### config.mk
export PLATFORM = ihp-sg13g2
export DESIGN_NAME = mac_accum_param_1
export DESIGN_NICKNAME = d
export VERILOG_FILES = /design/src/rtl/mac_accum_param_1.sv
export SDC_FILE = /design/constraint.sdc
export NUM_CORES = 1
export LEC_CHECK = 0
export BUFFER_PORTS_ARGS = -buffer_cell sg13g2_buf_2
export CAP_MARGIN = 20
export CORE_ASPECT_RATIO = 0.8
export CORE_MARGIN = 20
export CORE_UTILIZATION = 51
export DETAILED_ROUTE_END_ITERATION = 8
export PLACE_DENSITY = 0.67
export RECOVER_POWER = 50
export SLEW_MARGIN = 20
export SYNTH_ARGS = -nofsm -noshare
export SYNTH_HDL_FRONTEND = slang
export SYNTH_SLANG_ARGS = --single-unit
### constraint.sdc
create_clock -name clock -period 5.07 [get_ports clock]
set_input_delay 1.014 -clock clock [delete_from_list [all_inputs] [get_ports clock]]
set_output_delay 1.014 -clock clock [all_outputs]
set_load 0.05 [all_outputs]
### src/rtl/mac_accum_param_1.sv
// mac_accum_param_1
//   Three-stage signed multiply-accumulate for one convolution lane.
//   Accumulates KERNEL_TERMS pixel*weight products per output window and
//   publishes each finished sum on `result`, held until the next window
//   completes. The downstream ReLU/truncation stage samples `result` when
//   `count_sload==2`.
//
//   Optional feature macro: MAC_BIAS_EN
//     defined   -> `bias` port exists. The first term of each window loads
//                  product + (sext(bias) << 12), which puts the bias on the
//                  Q.12 grid used downstream.
//     undefined -> no `bias` port. The first term loads the product only.
//
// Ports
//   clock        rising-edge clock
//   reset        asynchronous, active-low reset
//   enable       pipeline advance; low freezes every register
//   in_valid     data_in/weight_in carry a term this cycle
//   data_in      signed pixel            [DATA_WIDTH]
//   weight_in    signed weight           [DATA_WIDTH]
//   bias         signed bias, MAC_BIAS_EN only [DATA_WIDTH]
//   result       signed window sum, held [ACCUM_DATA_WIDTH]
//   count_sload  terms absorbed into the current window [COUNT_SLOAD_BITWIDTH]
//   result_valid one-cycle pulse when result updates
//
//   Pipeline: S1 registers the operands, S2 registers the product,
//   S3 accumulates. A term accepted at edge E reaches the accumulator at E+2.
//   KERNEL_TERMS must lie in 3 .. 2**COUNT_SLOAD_BITWIDTH-1.

module mac_accum_param_1 #(
  parameter int DATA_WIDTH           = 16,
  parameter int ACCUM_DATA_WIDTH     = 44,
  parameter int COUNT_SLOAD_BITWIDTH = 4,
  parameter int KERNEL_TERMS         = 9
) (
  input  logic                               clock,
  input  logic                               reset,
  input  logic                               enable,
  input  logic                               in_valid,
  input  logic signed [DATA_WIDTH-1:0]       data_in,
  input  logic signed [DATA_WIDTH-1:0]       weight_in,
`ifdef MAC_BIAS_EN
  input  logic signed [DATA_WIDTH-1:0]       bias,
`endif
  output logic signed [ACCUM_DATA_WIDTH-1:0] result,
  output logic [COUNT_SLOAD_BITWIDTH-1:0]    count_sload,
  output logic                               result_valid
);

  localparam int PROD_W = 2 * DATA_WIDTH;
  localparam int AW     = ACCUM_DATA_WIDTH;
  localparam int CW     = COUNT_SLOAD_BITWIDTH;
  localparam int STAGES = 2;
  localparam logic [CW-1:0] LAST_IDX = CW'(KERNEL_TERMS - 1);
`ifdef MAC_BIAS_EN
  localparam int BIAS_SHIFT = 12;
`endif

  // ---------------------------------------------------------------------
  // Valid shift register. Bit 1 is the S1 valid and bit STAGES is the S2
  // valid. Bubbles travel down it as zeros.
  // ---------------------------------------------------------------------
  logic [STAGES:1] vld_pipe_d, vld_pipe_q;

  always_comb begin
    vld_pipe_d = vld_pipe_q;
    if (enable) vld_pipe_d = {vld_pipe_q[STAGES-1:1], in_valid};
  end

  // ---------------------------------------------------------------------
  // S1: operand capture. The operands are loaded only for a real term.
  // On a bubble the S1 valid bit clears and the stale operands are ignored.
  // ---------------------------------------------------------------------
  logic signed [DATA_WIDTH-1:0] a_d, a_q, b_d, b_q;
`ifdef MAC_BIAS_EN
  logic signed [DATA_WIDTH-1:0] bias1_d, bias1_q, bias2_d, bias2_q;
`endif

  always_comb begin
    a_d = a_q;
    b_d = b_q;
`ifdef MAC_BIAS_EN
    bias1_d = bias1_q;
`endif
    if (enable && in_valid) begin
      a_d = data_in;
      b_d = weight_in;
`ifdef MAC_BIAS_EN
      bias1_d = bias;
`endif
    end
  end

  // ---------------------------------------------------------------------
  // S2: registered full-width signed product. The bias travels alongside
  // the product so that it stays paired with its own term.
  // ---------------------------------------------------------------------
  logic signed [PROD_W-1:0] prod_full;
  logic signed [PROD_W-1:0] prod_d, prod_q;

  assign prod_full = a_q * b_q;

  always_comb begin
    prod_d = prod_q;
`ifdef MAC_BIAS_EN
    bias2_d = bias2_q;
`endif
    if (enable) begin
      prod_d = prod_full;
`ifdef MAC_BIAS_EN
      bias2_d = bias1_q;
`endif
    end
  end

  // ---------------------------------------------------------------------
  // S3: accumulate. Sums wrap modulo 2**AW.
  // ---------------------------------------------------------------------
  logic signed [AW-1:0] acc_d, acc_q;
  logic signed [AW-1:0] result_d, result_q;
  logic [CW-1:0]        term_idx_d, term_idx_q;
  logic [CW-1:0]        cnt_d, cnt_q;
  logic                 rv_d, rv_q;

  logic signed [AW-1:0] prod_ext;
  logic signed [AW-1:0] first_base;
  logic signed [AW-1:0] acc_base;
  logic signed [AW-1:0] acc_sum;
  logic                 last_term;

  assign prod_ext = {{(AW-PROD_W){prod_q[PROD_W-1]}}, prod_q};

`ifdef MAC_BIAS_EN
  assign first_base = {{(AW-DATA_WIDTH){bias2_q[DATA_WIDTH-1]}}, bias2_q} <<< BIAS_SHIFT;
`else
  assign first_base = '0;
`endif

  // The first term of a window discards the old accumulator. That term
  // starts from zero, or from the aligned bias when the bias is present.
  assign acc_base  = (term_idx_q == '0) ? first_base : acc_q;
  assign acc_sum   = acc_base + prod_ext;
  assign last_term = (term_idx_q == LAST_IDX);

  always_comb begin
    acc_d      = acc_q;
    result_d   = result_q;
    term_idx_d = term_idx_q;
    cnt_d      = cnt_q;
    rv_d       = rv_q;
    if (enable) begin
      // The result_valid pulse lasts one advancing cycle. With enable low
      // it holds its value like every other register.
      rv_d = 1'b0;
      if (vld_pipe_q[STAGES]) begin
        acc_d = acc_sum;
        if (last_term) begin
          result_d   = acc_sum;
          rv_d       = 1'b1;
          term_idx_d = '0;
          cnt_d      = '0;
        end else begin
          term_idx_d = term_idx_q + 1'b1;
          cnt_d      = term_idx_q + 1'b1;
        end
      end
    end
  end

  // ---------------------------------------------------------------------
  // State registers. The reset is asynchronous, so a window in progress is
  // dropped at once.
  // ---------------------------------------------------------------------
  always_ff @(posedge clock or negedge reset) begin
    if (!reset) begin
      vld_pipe_q <= '0;
      a_q        <= '0;
      b_q        <= '0;
      prod_q     <= '0;
      acc_q      <= '0;
      result_q   <= '0;
      term_idx_q <= '0;
      cnt_q      <= '0;
      rv_q       <= 1'b0;
`ifdef MAC_BIAS_EN
      bias1_q    <= '0;
      bias2_q    <= '0;
`endif
    end else begin
      vld_pipe_q <= vld_pipe_d;
      a_q        <= a_d;
      b_q        <= b_d;
      prod_q     <= prod_d;
      acc_q      <= acc_d;
      result_q   <= result_d;
      term_idx_q <= term_idx_d;
      cnt_q      <= cnt_d;
      rv_q       <= rv_d;
`ifdef MAC_BIAS_EN
      bias1_q    <= bias1_d;
      bias2_q    <= bias2_d;
`endif
    end
  end

  assign result       = result_q;
  assign count_sload  = cnt_q;
  assign result_valid = rv_q;

endmodule

### ihp-sg13g2_excerpts/config.mk
# Excerpt of ihp-sg13g2/config.mk
# The design's config.mk overrides what is set with ?=.
export DONT_USE_CELLS += \
sg13g2_lgcp_1 \
sg13g2_sighold \
sg13g2_slgcp_1 \
sg13g2_dfrbp_2
export IO_PLACER_V ?= Metal2
export IO_PLACER_H ?= Metal3
export CORE_MARGIN ?= 17.5
export PLACE_DENSITY ?= 0.65
export MIN_ROUTING_LAYER    ?= Metal2
export MAX_ROUTING_LAYER    ?= Metal5
### ihp-sg13g2_excerpts/tech.lef
# Excerpt of ihp-sg13g2/lef/sg13g2_tech.lef
LAYER Metal2
  TYPE ROUTING ;
  DIRECTION VERTICAL ;
  PITCH 0.48 ;
  WIDTH 0.20 ;
END Metal2
LAYER Metal3
  TYPE ROUTING ;
  DIRECTION HORIZONTAL ;
  PITCH 0.42 ;
  WIDTH 0.20 ;
END Metal3
LAYER Metal4
  TYPE ROUTING ;
  DIRECTION VERTICAL ;
  PITCH 0.48 ;
  WIDTH 0.20 ;
END Metal4
LAYER Metal5
  TYPE ROUTING ;
  DIRECTION HORIZONTAL ;
  PITCH 0.42 ;
  WIDTH 0.20 ;
END Metal5
# Excerpt of ihp-sg13g2/lef/sg13g2_stdcell.lef
SITE CoreSite
  CLASS CORE ;
  SIZE 0.48 BY 3.78 ;
END CoreSite
### ihp-sg13g2_excerpts/setRC.tcl
# Excerpt of ihp-sg13g2/setRC.tcl
# Resistance in kohm and capacitance in pF, per um of wire. Final timing uses extracted values instead.
set_layer_rc -layer Metal2 -resistance 2.53519E-03 -capacitance 1.69121E-04
set_layer_rc -layer Metal3 -resistance 1.54329E-03 -capacitance 1.82832E-04
set_layer_rc -layer Metal4 -resistance 6.31424E-04 -capacitance 1.66454E-04
set_layer_rc -layer Metal5 -resistance 6.84051E-04 -capacitance 8.57431E-05
set_wire_rc -signal -resistance 2.07259E-03 -capacitance 1.73072E-04
set_wire_rc -clock -resistance 2.48603E-03 -capacitance 1.44812E-04
### ihp-sg13g2_excerpts/cells.lib
/* An excerpt, not the whole library; the values are those that the flow read. It holds, for a
   selection of cell families, the type with the most instances after synthesis. It also covers part
   of the worst setup path after synthesis. Some of that path's arcs have their delay table, in
   full. Of an arc's conditions, only those that set its delay on the path are kept. Other cells,
   attributes and tables are omitted. */
/* ihp-sg13g2/lib/sg13g2_stdcell_typ_1p20V_25C.lib */
library (sg13g2_stdcell_typ_1p20V_25C) {
  delay_model : table_lookup;
  capacitive_load_unit (1,pf);
  leakage_power_unit : "1pW";
  time_unit : "1ns";
  voltage_unit : "1V";
  input_threshold_pct_fall : 50;
  input_threshold_pct_rise : 50;
  nom_temperature : 25;
  nom_voltage : 1.2;
  output_threshold_pct_fall : 50;
  output_threshold_pct_rise : 50;
  slew_lower_threshold_pct_fall : 20;
  slew_lower_threshold_pct_rise : 20;
  slew_upper_threshold_pct_fall : 80;
  slew_upper_threshold_pct_rise : 80;
  operating_conditions (sg13g2_stdcell_typ_1p20V_25C) {
    process : 1;
    temperature : 25;
    voltage : 1.2;
  }
  lu_table_template (TIMING_DELAY_7x7ds1) {
    variable_1 : input_net_transition;
    variable_2 : total_output_net_capacitance;
  }
  cell (sg13g2_a22oi_1) {
    area : 10.8486;
    pin (Y) {
      direction : "output";
      function : "!((A1*A2)+(B1*B2))";
      timing () {
        related_pin : "B1";
        timing_sense : negative_unate;
        timing_type : combinational;
        when : "(A1 * !A2)";
        cell_rise (TIMING_DELAY_7x7ds1) {
          index_1 ("0.0186, 0.0966, 0.174, 0.3294, 0.6408, 1.263, 2.5074");
          index_2 ("0.001, 0.0234, 0.039, 0.0648, 0.108, 0.18, 0.3");
          values ( \
            "0.0570122, 0.189285, 0.279486, 0.428416, 0.677611, 1.09264, 1.78424", \
            "0.0875936, 0.225227, 0.315707, 0.46484, 0.714441, 1.12967, 1.82213", \
            "0.108453, 0.259634, 0.350844, 0.499918, 0.749359, 1.16515, 1.85599", \
            "0.1374, 0.321113, 0.41991, 0.572738, 0.822456, 1.23777, 1.92887", \
            "0.176961, 0.416226, 0.535882, 0.70812, 0.969771, 1.38781, 2.07851", \
            "0.227735, 0.547114, 0.701041, 0.916426, 1.22169, 1.67299, 2.37297", \
            "0.292571, 0.718108, 0.926576, 1.20906, 1.60081, 2.14383, 2.92616" \
          );
        }
      }
    }
    pin (A1) {
      direction : "input";
      capacitance : 0.00310361;
    }
    pin (A2) {
      direction : "input";
      capacitance : 0.00309569;
    }
    pin (B1) {
      direction : "input";
      capacitance : 0.00303787;
    }
    pin (B2) {
      direction : "input";
      capacitance : 0.00301539;
    }
  }
  cell (sg13g2_buf_1) {
    area : 7.2576;
    cell_leakage_power : 110.317;
    pin (X) {
      direction : "output";
      function : "A";
    }
    pin (A) {
      direction : "input";
      capacitance : 0.00226339;
    }
  }
  cell (sg13g2_nand2_1) {
    area : 7.2576;
    cell_leakage_power : 81.2456;
    pin (Y) {
      direction : "output";
      function : "!(A*B)";
    }
    pin (A) {
      direction : "input";
      capacitance : 0.00288593;
    }
    pin (B) {
      direction : "input";
      capacitance : 0.00297812;
    }
  }
  cell (sg13g2_o21ai_1) {
    area : 9.072;
    cell_leakage_power : 126.64;
    pin (Y) {
      direction : "output";
      function : "!((A1+A2)*B1)";
      timing () {
        related_pin : "A2";
        timing_sense : negative_unate;
        timing_type : combinational;
        cell_rise (TIMING_DELAY_7x7ds1) {
          index_1 ("0.0186, 0.0966, 0.174, 0.3294, 0.6408, 1.263, 2.5074");
          index_2 ("0.001, 0.0234, 0.039, 0.0648, 0.108, 0.18, 0.3");
          values ( \
            "0.0584838, 0.216364, 0.323736, 0.501108, 0.797254, 1.29094, 2.11355", \
            "0.0878974, 0.251992, 0.359716, 0.537206, 0.834034, 1.32767, 2.1505", \
            "0.108542, 0.286795, 0.394957, 0.572486, 0.869307, 1.3633, 2.186", \
            "0.138326, 0.351492, 0.466028, 0.646014, 0.942668, 1.43697, 2.25916", \
            "0.182284, 0.454787, 0.590403, 0.787454, 1.09313, 1.58775, 2.4096", \
            "0.246029, 0.602823, 0.773941, 1.01491, 1.36082, 1.8818, 2.7062", \
            "0.341258, 0.812032, 1.03885, 1.34698, 1.78162, 2.39048, 3.28783" \
          );
        }
      }
    }
    pin (A1) {
      direction : "input";
      capacitance : 0.00337155;
    }
    pin (A2) {
      direction : "input";
      capacitance : 0.0033406;
    }
    pin (B1) {
      direction : "input";
      capacitance : 0.00320963;
    }
  }
  cell (sg13g2_or2_1) {
    area : 9.072;
    pin (X) {
      direction : "output";
      function : "(A+B)";
      timing () {
        related_pin : "B";
        timing_sense : positive_unate;
        timing_type : combinational;
        cell_rise (TIMING_DELAY_7x7ds1) {
          index_1 ("0.0186, 0.0966, 0.174, 0.3294, 0.6408, 1.263, 2.5074");
          index_2 ("0.001, 0.0234, 0.039, 0.0648, 0.108, 0.18, 0.3");
          values ( \
            "0.0521907, 0.117816, 0.161141, 0.232647, 0.352077, 0.551049, 0.882594", \
            "0.0863646, 0.152687, 0.196159, 0.267878, 0.387377, 0.586647, 0.917926", \
            "0.107793, 0.174958, 0.218268, 0.289655, 0.40913, 0.608383, 0.940146", \
            "0.137422, 0.208057, 0.251153, 0.322367, 0.44155, 0.640166, 0.97187", \
            "0.17784, 0.256269, 0.299015, 0.369789, 0.488455, 0.687615, 1.01918", \
            "0.228646, 0.320902, 0.363674, 0.434384, 0.553135, 0.751489, 1.08225", \
            "0.29044, 0.405485, 0.452266, 0.524548, 0.644337, 0.84397, 1.17449" \
          );
        }
      }
    }
    pin (A) {
      direction : "input";
      capacitance : 0.00246875;
    }
    pin (B) {
      direction : "input";
      capacitance : 0.00229712;
    }
  }
  cell (sg13g2_xnor2_1) {
    area : 14.5152;
    cell_leakage_power : 194.767;
    pin (Y) {
      direction : "output";
      function : "!(A^B)";
    }
    pin (A) {
      direction : "input";
      capacitance : 0.00562179;
    }
    pin (B) {
      direction : "input";
      capacitance : 0.00508831;
    }
  }
}
* Cells and area after synthesis, for the excerpt's cell types *
cells by type
  library cell                   number  area (sq um)
  nand2_1                        542     3933.6
  xnor2_1                        448     6502.8
  o21ai_1                        446     4046.1
  buf_1                          265     1923.3
  a22oi_1                        127     1377.8
  or2_1                          64      580.6
  types not in the excerpt (29)  1777    24811.9
  total                          3669    43176.1

* Worst setup path after synthesis, arc by arc *
Ideal clock, no wire load.

launch
  path kind = reg2reg
  clock arrival at the launching flip-flop = 0.0000 ns

arc by arc
  library cell   arc     edges       input slew (ns)  fanout  load capacitance (pF)  arc delay (ns)
  dfrbpq_1       CLK->Q  rise->fall  0.0000           2       0.0526                 0.2648
  buf_2          A->X    fall->fall  0.1656           6       0.0199                 0.1452
  or4_1          B->X    fall->fall  0.0476           1       0.0026                 0.1973
  buf_2          A->X    fall->fall  0.0408           3       0.0089                 0.0820
  and2_1         B->X    fall->fall  0.0279           1       0.0022                 0.0688
  buf_1          A->X    fall->fall  0.0192           4       0.0132                 0.0829
  and2_1         B->X    fall->fall  0.0499           1       0.0033                 0.0816
  o21ai_1        A1->Y   fall->rise  0.0228           2       0.0081                 0.1181
  a21oi_1        A1->Y   rise->fall  0.1212           5       0.0174                 0.1574
  a22oi_1        A1->Y   fall->rise  0.1295           3       0.0117                 0.1570
  a21oi_1        A2->Y   rise->fall  0.1383           3       0.0091                 0.1228
  o21ai_1        A2->Y   fall->rise  0.0840           2       0.0054                 0.1155
  (+9 left out)  --      --          --               --      --                     --
  and4_1         D->X    rise->rise  0.0478           1       0.0027                 0.1563
  buf_2          A->X    rise->rise  0.0380           5       0.0157                 0.0880
  or2_1          B->X    rise->rise  0.0442           2       0.0065                 0.0797
  o21ai_1        A2->Y   rise->fall  0.0378           3       0.0076                 0.0736
  and2_1         B->X    fall->fall  0.0673           1       0.0022                 0.0870
  buf_1          A->X    fall->fall  0.0202           3       0.0086                 0.0721
  a22oi_1        B1->Y   fall->rise  0.0365           1       0.0027                 0.0739
  buf_2          A->X    rise->rise  0.0653           6       0.0194                 0.1070
  and2_1         A->X    rise->rise  0.0522           3       0.0086                 0.1037
  and4_1         D->X    rise->rise  0.0496           1       0.0030                 0.1582
  nor3_1         B->Y    rise->fall  0.0409           1       0.0026                 0.0393
  a21o_1         B1->X   fall->fall  0.0370           1       0.0014                 0.0990

end of the path
  arrival time = 3.7779 ns
  required time = 4.9511 ns
  path slack = 1.1732 ns

==> impl_metrics.toml <==
[yosys]
synth_cell_type_count = 35
ys_seq_area_share_pct = 18.0
postSynthCellCount = 3669
ys_ff_latch = 159
synth.yosys.warnings = 1
syn_area_sq_um = 43200
synth_nets = 3705
avgSynthCellArea_sq_um = 11.8

[layout]
drive_gt1_share_pct = 3.58
synthToLayoutAreaGrowth_pct = 4.16
final_util_pct = 53.8
final_nets = 3805
antenna_cells = 0
nFillCells = 4896

[grt]
grt_max_degree = 17
grtUsageTotal_pct = 10.8
grt_pass1_vias = 22868
antenna_found_initial = 0
gr-total-overflow = 0
grt_pass1_wl_mm = 146

[floorplanning]
tap_cells = 0
fp.dieArea_sq_um = 110000
die_w_microns = 365
io_pins = 85
initial_core_util_pct = 51.7
die_h_microns = 300
rows = 68
coreArea_sq_um = 83500

[sta]
rsz0062_at_grt = "yes"
drv_fanout = 1
period_share_pct = 95.0
fin_ws_ps = 254
drv_slew = 0
slew_headroom_pct = 81.0
fin_worst_skew_ps = 14.0
finalSetupViolCount = 0
setup_tns_ps = 0
fmax_ghz = 0.208
hold_violations = 0
period_needed_ps = 4820
worst_pin_slew_ps = 476

[setup_path]
critPathBufInv = 12
crit_path_max_fanout = 8
cp_slowest_stage_delay_ps = 240
worstSetupPathType = "reg2reg"
slowest_stage = "a221oi_1"
cp_data_required_time_ps = 5240
critPathLaunchType = "flip-flop"
cp_top_family = "compound AO/OA/AOI/OAI gates"
cp-end-kind = "flip-flop"
critPathMostFrequentCell = "buf_1"
cp.arrival_ps = 4990

[clock_network]
clk_path_buf_depth = 3
clk_latency_ps = 300
cts_tree = "done"
cts-root-buf = "buf_16"
cts_sinks = 159
numCtsBuffers = 49
cts_hold_buf = 0
cts.clk_slew.worst_paths_ps = 20
ctsHtreeMaxLevel = 5

[outcome]
status = "complete, but fails checks"
failed_checks = "max-fanout violations"

[detailed_routing]
wl_metal4_mm = 5.63
routed_wl_mm = 93.5
post_drt_wl_per_cell_microns = 24.8
wl_metal3_mm = 38.7
first_pass_iters = 5
vias = 24902
drcViolationCount = 0
wl_metal2_mm = 49.1
drt_iter0_drc = 1731
antenna_left = 0
vias_per_cell = 6.61

[placement]
hpwl_mm = 75.4
place_congestion = 0.487
dpl_worst_slack_ps = 238
portBuffers = 84

[run]
maxCapViolations = 0

[worst_hold_path]
hold_class = "reg2reg"
cell type report:
| type | instances | area [sq um] | area share [%] |
|---|---|---|---|
| multi-input cells | 2995 | 30900 | 68.8 |
| flip-flops and latches | 159 | 7790 | 17.3 |
| repair buffers | 442 | 3350 | 7.44 |
| clock buffers | 49 | 2220 | 4.94 |
| inverters | 122 | 664 | 1.48 |
| clock inverters | 1 | 5.44 | 0.0121 |
worst register-to-register path, delay by kind of cell (launching register included):
kind	cells	stage delay, ps
AOI/OAI and AO/OA	12	1730
buffers and inverters	12	1350
and+or+nand+nor	7	820
xor gates and xnor gates	4	560
DFF	1	220
worst paths after layout:
check | start | endpoint | slack (ps) | cells past startpoint
max in group asynchronous | reset | result[27] | 2730 | 6
hold reg to reg | result[0] | result[0] | 280 | 2
setup reg to reg | b_q[2] | prod_q[28] | 250 | 35
min in group asynchronous | reset | acc_q[7] | 1140 | 1
setup / recovery | b_q[2] | prod_q[28] | 250 | 35
hold / removal | result[0] | result[0] | 280 | 2
state kept, by name, summed over array words and instances (netlist names):
register      count
result           44
a_q              16
count_sload       4
vld_pipe_q        2
prod_q           32
b_q              16
acc_q            44
result_valid      1
stage by stage:
step / area, sq um / std cells / hold slack (ps)
floorplan: 43200 / 3669 / 260
global placement: 42200 / 3650 / 270
detailed placement: 42200 / 3650 / 276
CTS: 44500 / 3700 / 283
global route: 45000 / 3768 / 293
finish: 45000 / 3768 / 277
layout by cell type (no fill, tap or decap), types with 89 or more instances in the layout:
cell,Yosys,final
a21oi_1,236,234
a22oi_1,127,127
and2_1,92,92
buf_1,265,376
dfrbpq_1,159,158
inv_1,122,123
nand2_1,542,541
nand3_1,89,89
nor2_1,263,263
o21ai_1,446,446
xnor2_1,448,448
xor2_1,155,155
kinds of logic (layout without fill, tap and decap cells):
kind of cell | count (synthesis) | in the layout | share of synthesized area, %
muxes | 75 | 75 | 3.15
xor gates and xnor gates | 603 | 603 | 20.3
and+or+nand+nor | 1376 | 1376 | 26.5
DFF | 159 | 159 | 18.0
AOI/OAI and AO/OA | 941 | 941 | 21.6
buffers and inverters | 515 | 614 | 10.4
metal layers:
| layer | vias to the layer above | track usage (%) | share of wire, % |
|---|---|---|---|
| Metal3 | 1006 | 16.1 | 41 |
| Metal4 | 8 | 0.140 | 6.0 |
| Metal5 | - | 0 | 0.058 |
| Metal1 | 12547 | - | - |
| Metal2 | 11341 | 28.0 | 52 |
synth_stat cells, drive strengths merged:
cell type  count  area share (%)
or3           18            0.53
mux2          75             3.2
a21o          85             2.5
inv          122             1.5
nand2b        66             1.4
nand3         89             1.9
xor2         155             5.2
nand3b        16            0.47
dfrbpq       159              18
nand2        543             9.1
and2          92             1.9
xnor2        448              15
a221oi        40             1.3
nor2b         49             1.0
nor3          64             1.4
nand4         57             1.4
a21oi        243             5.2
nor2         263             4.4
or2           64             1.3
nor4          25            0.66
o21ai        446             9.4
and4          10            0.34
and3          16            0.47
buf          393             8.9
a22oi        127             3.2
or4            4            0.13
timing repair:
action,in CTS,in global routing
hold endpoints to repair,0,0
endpoints found under the setup margin,0,11
resized for setup,0,18
setup buffers,0,68
Power is left out: the tool's default activity adds up to more than one toggle a clock period on the data nets, which glitch-free logic cannot reach.
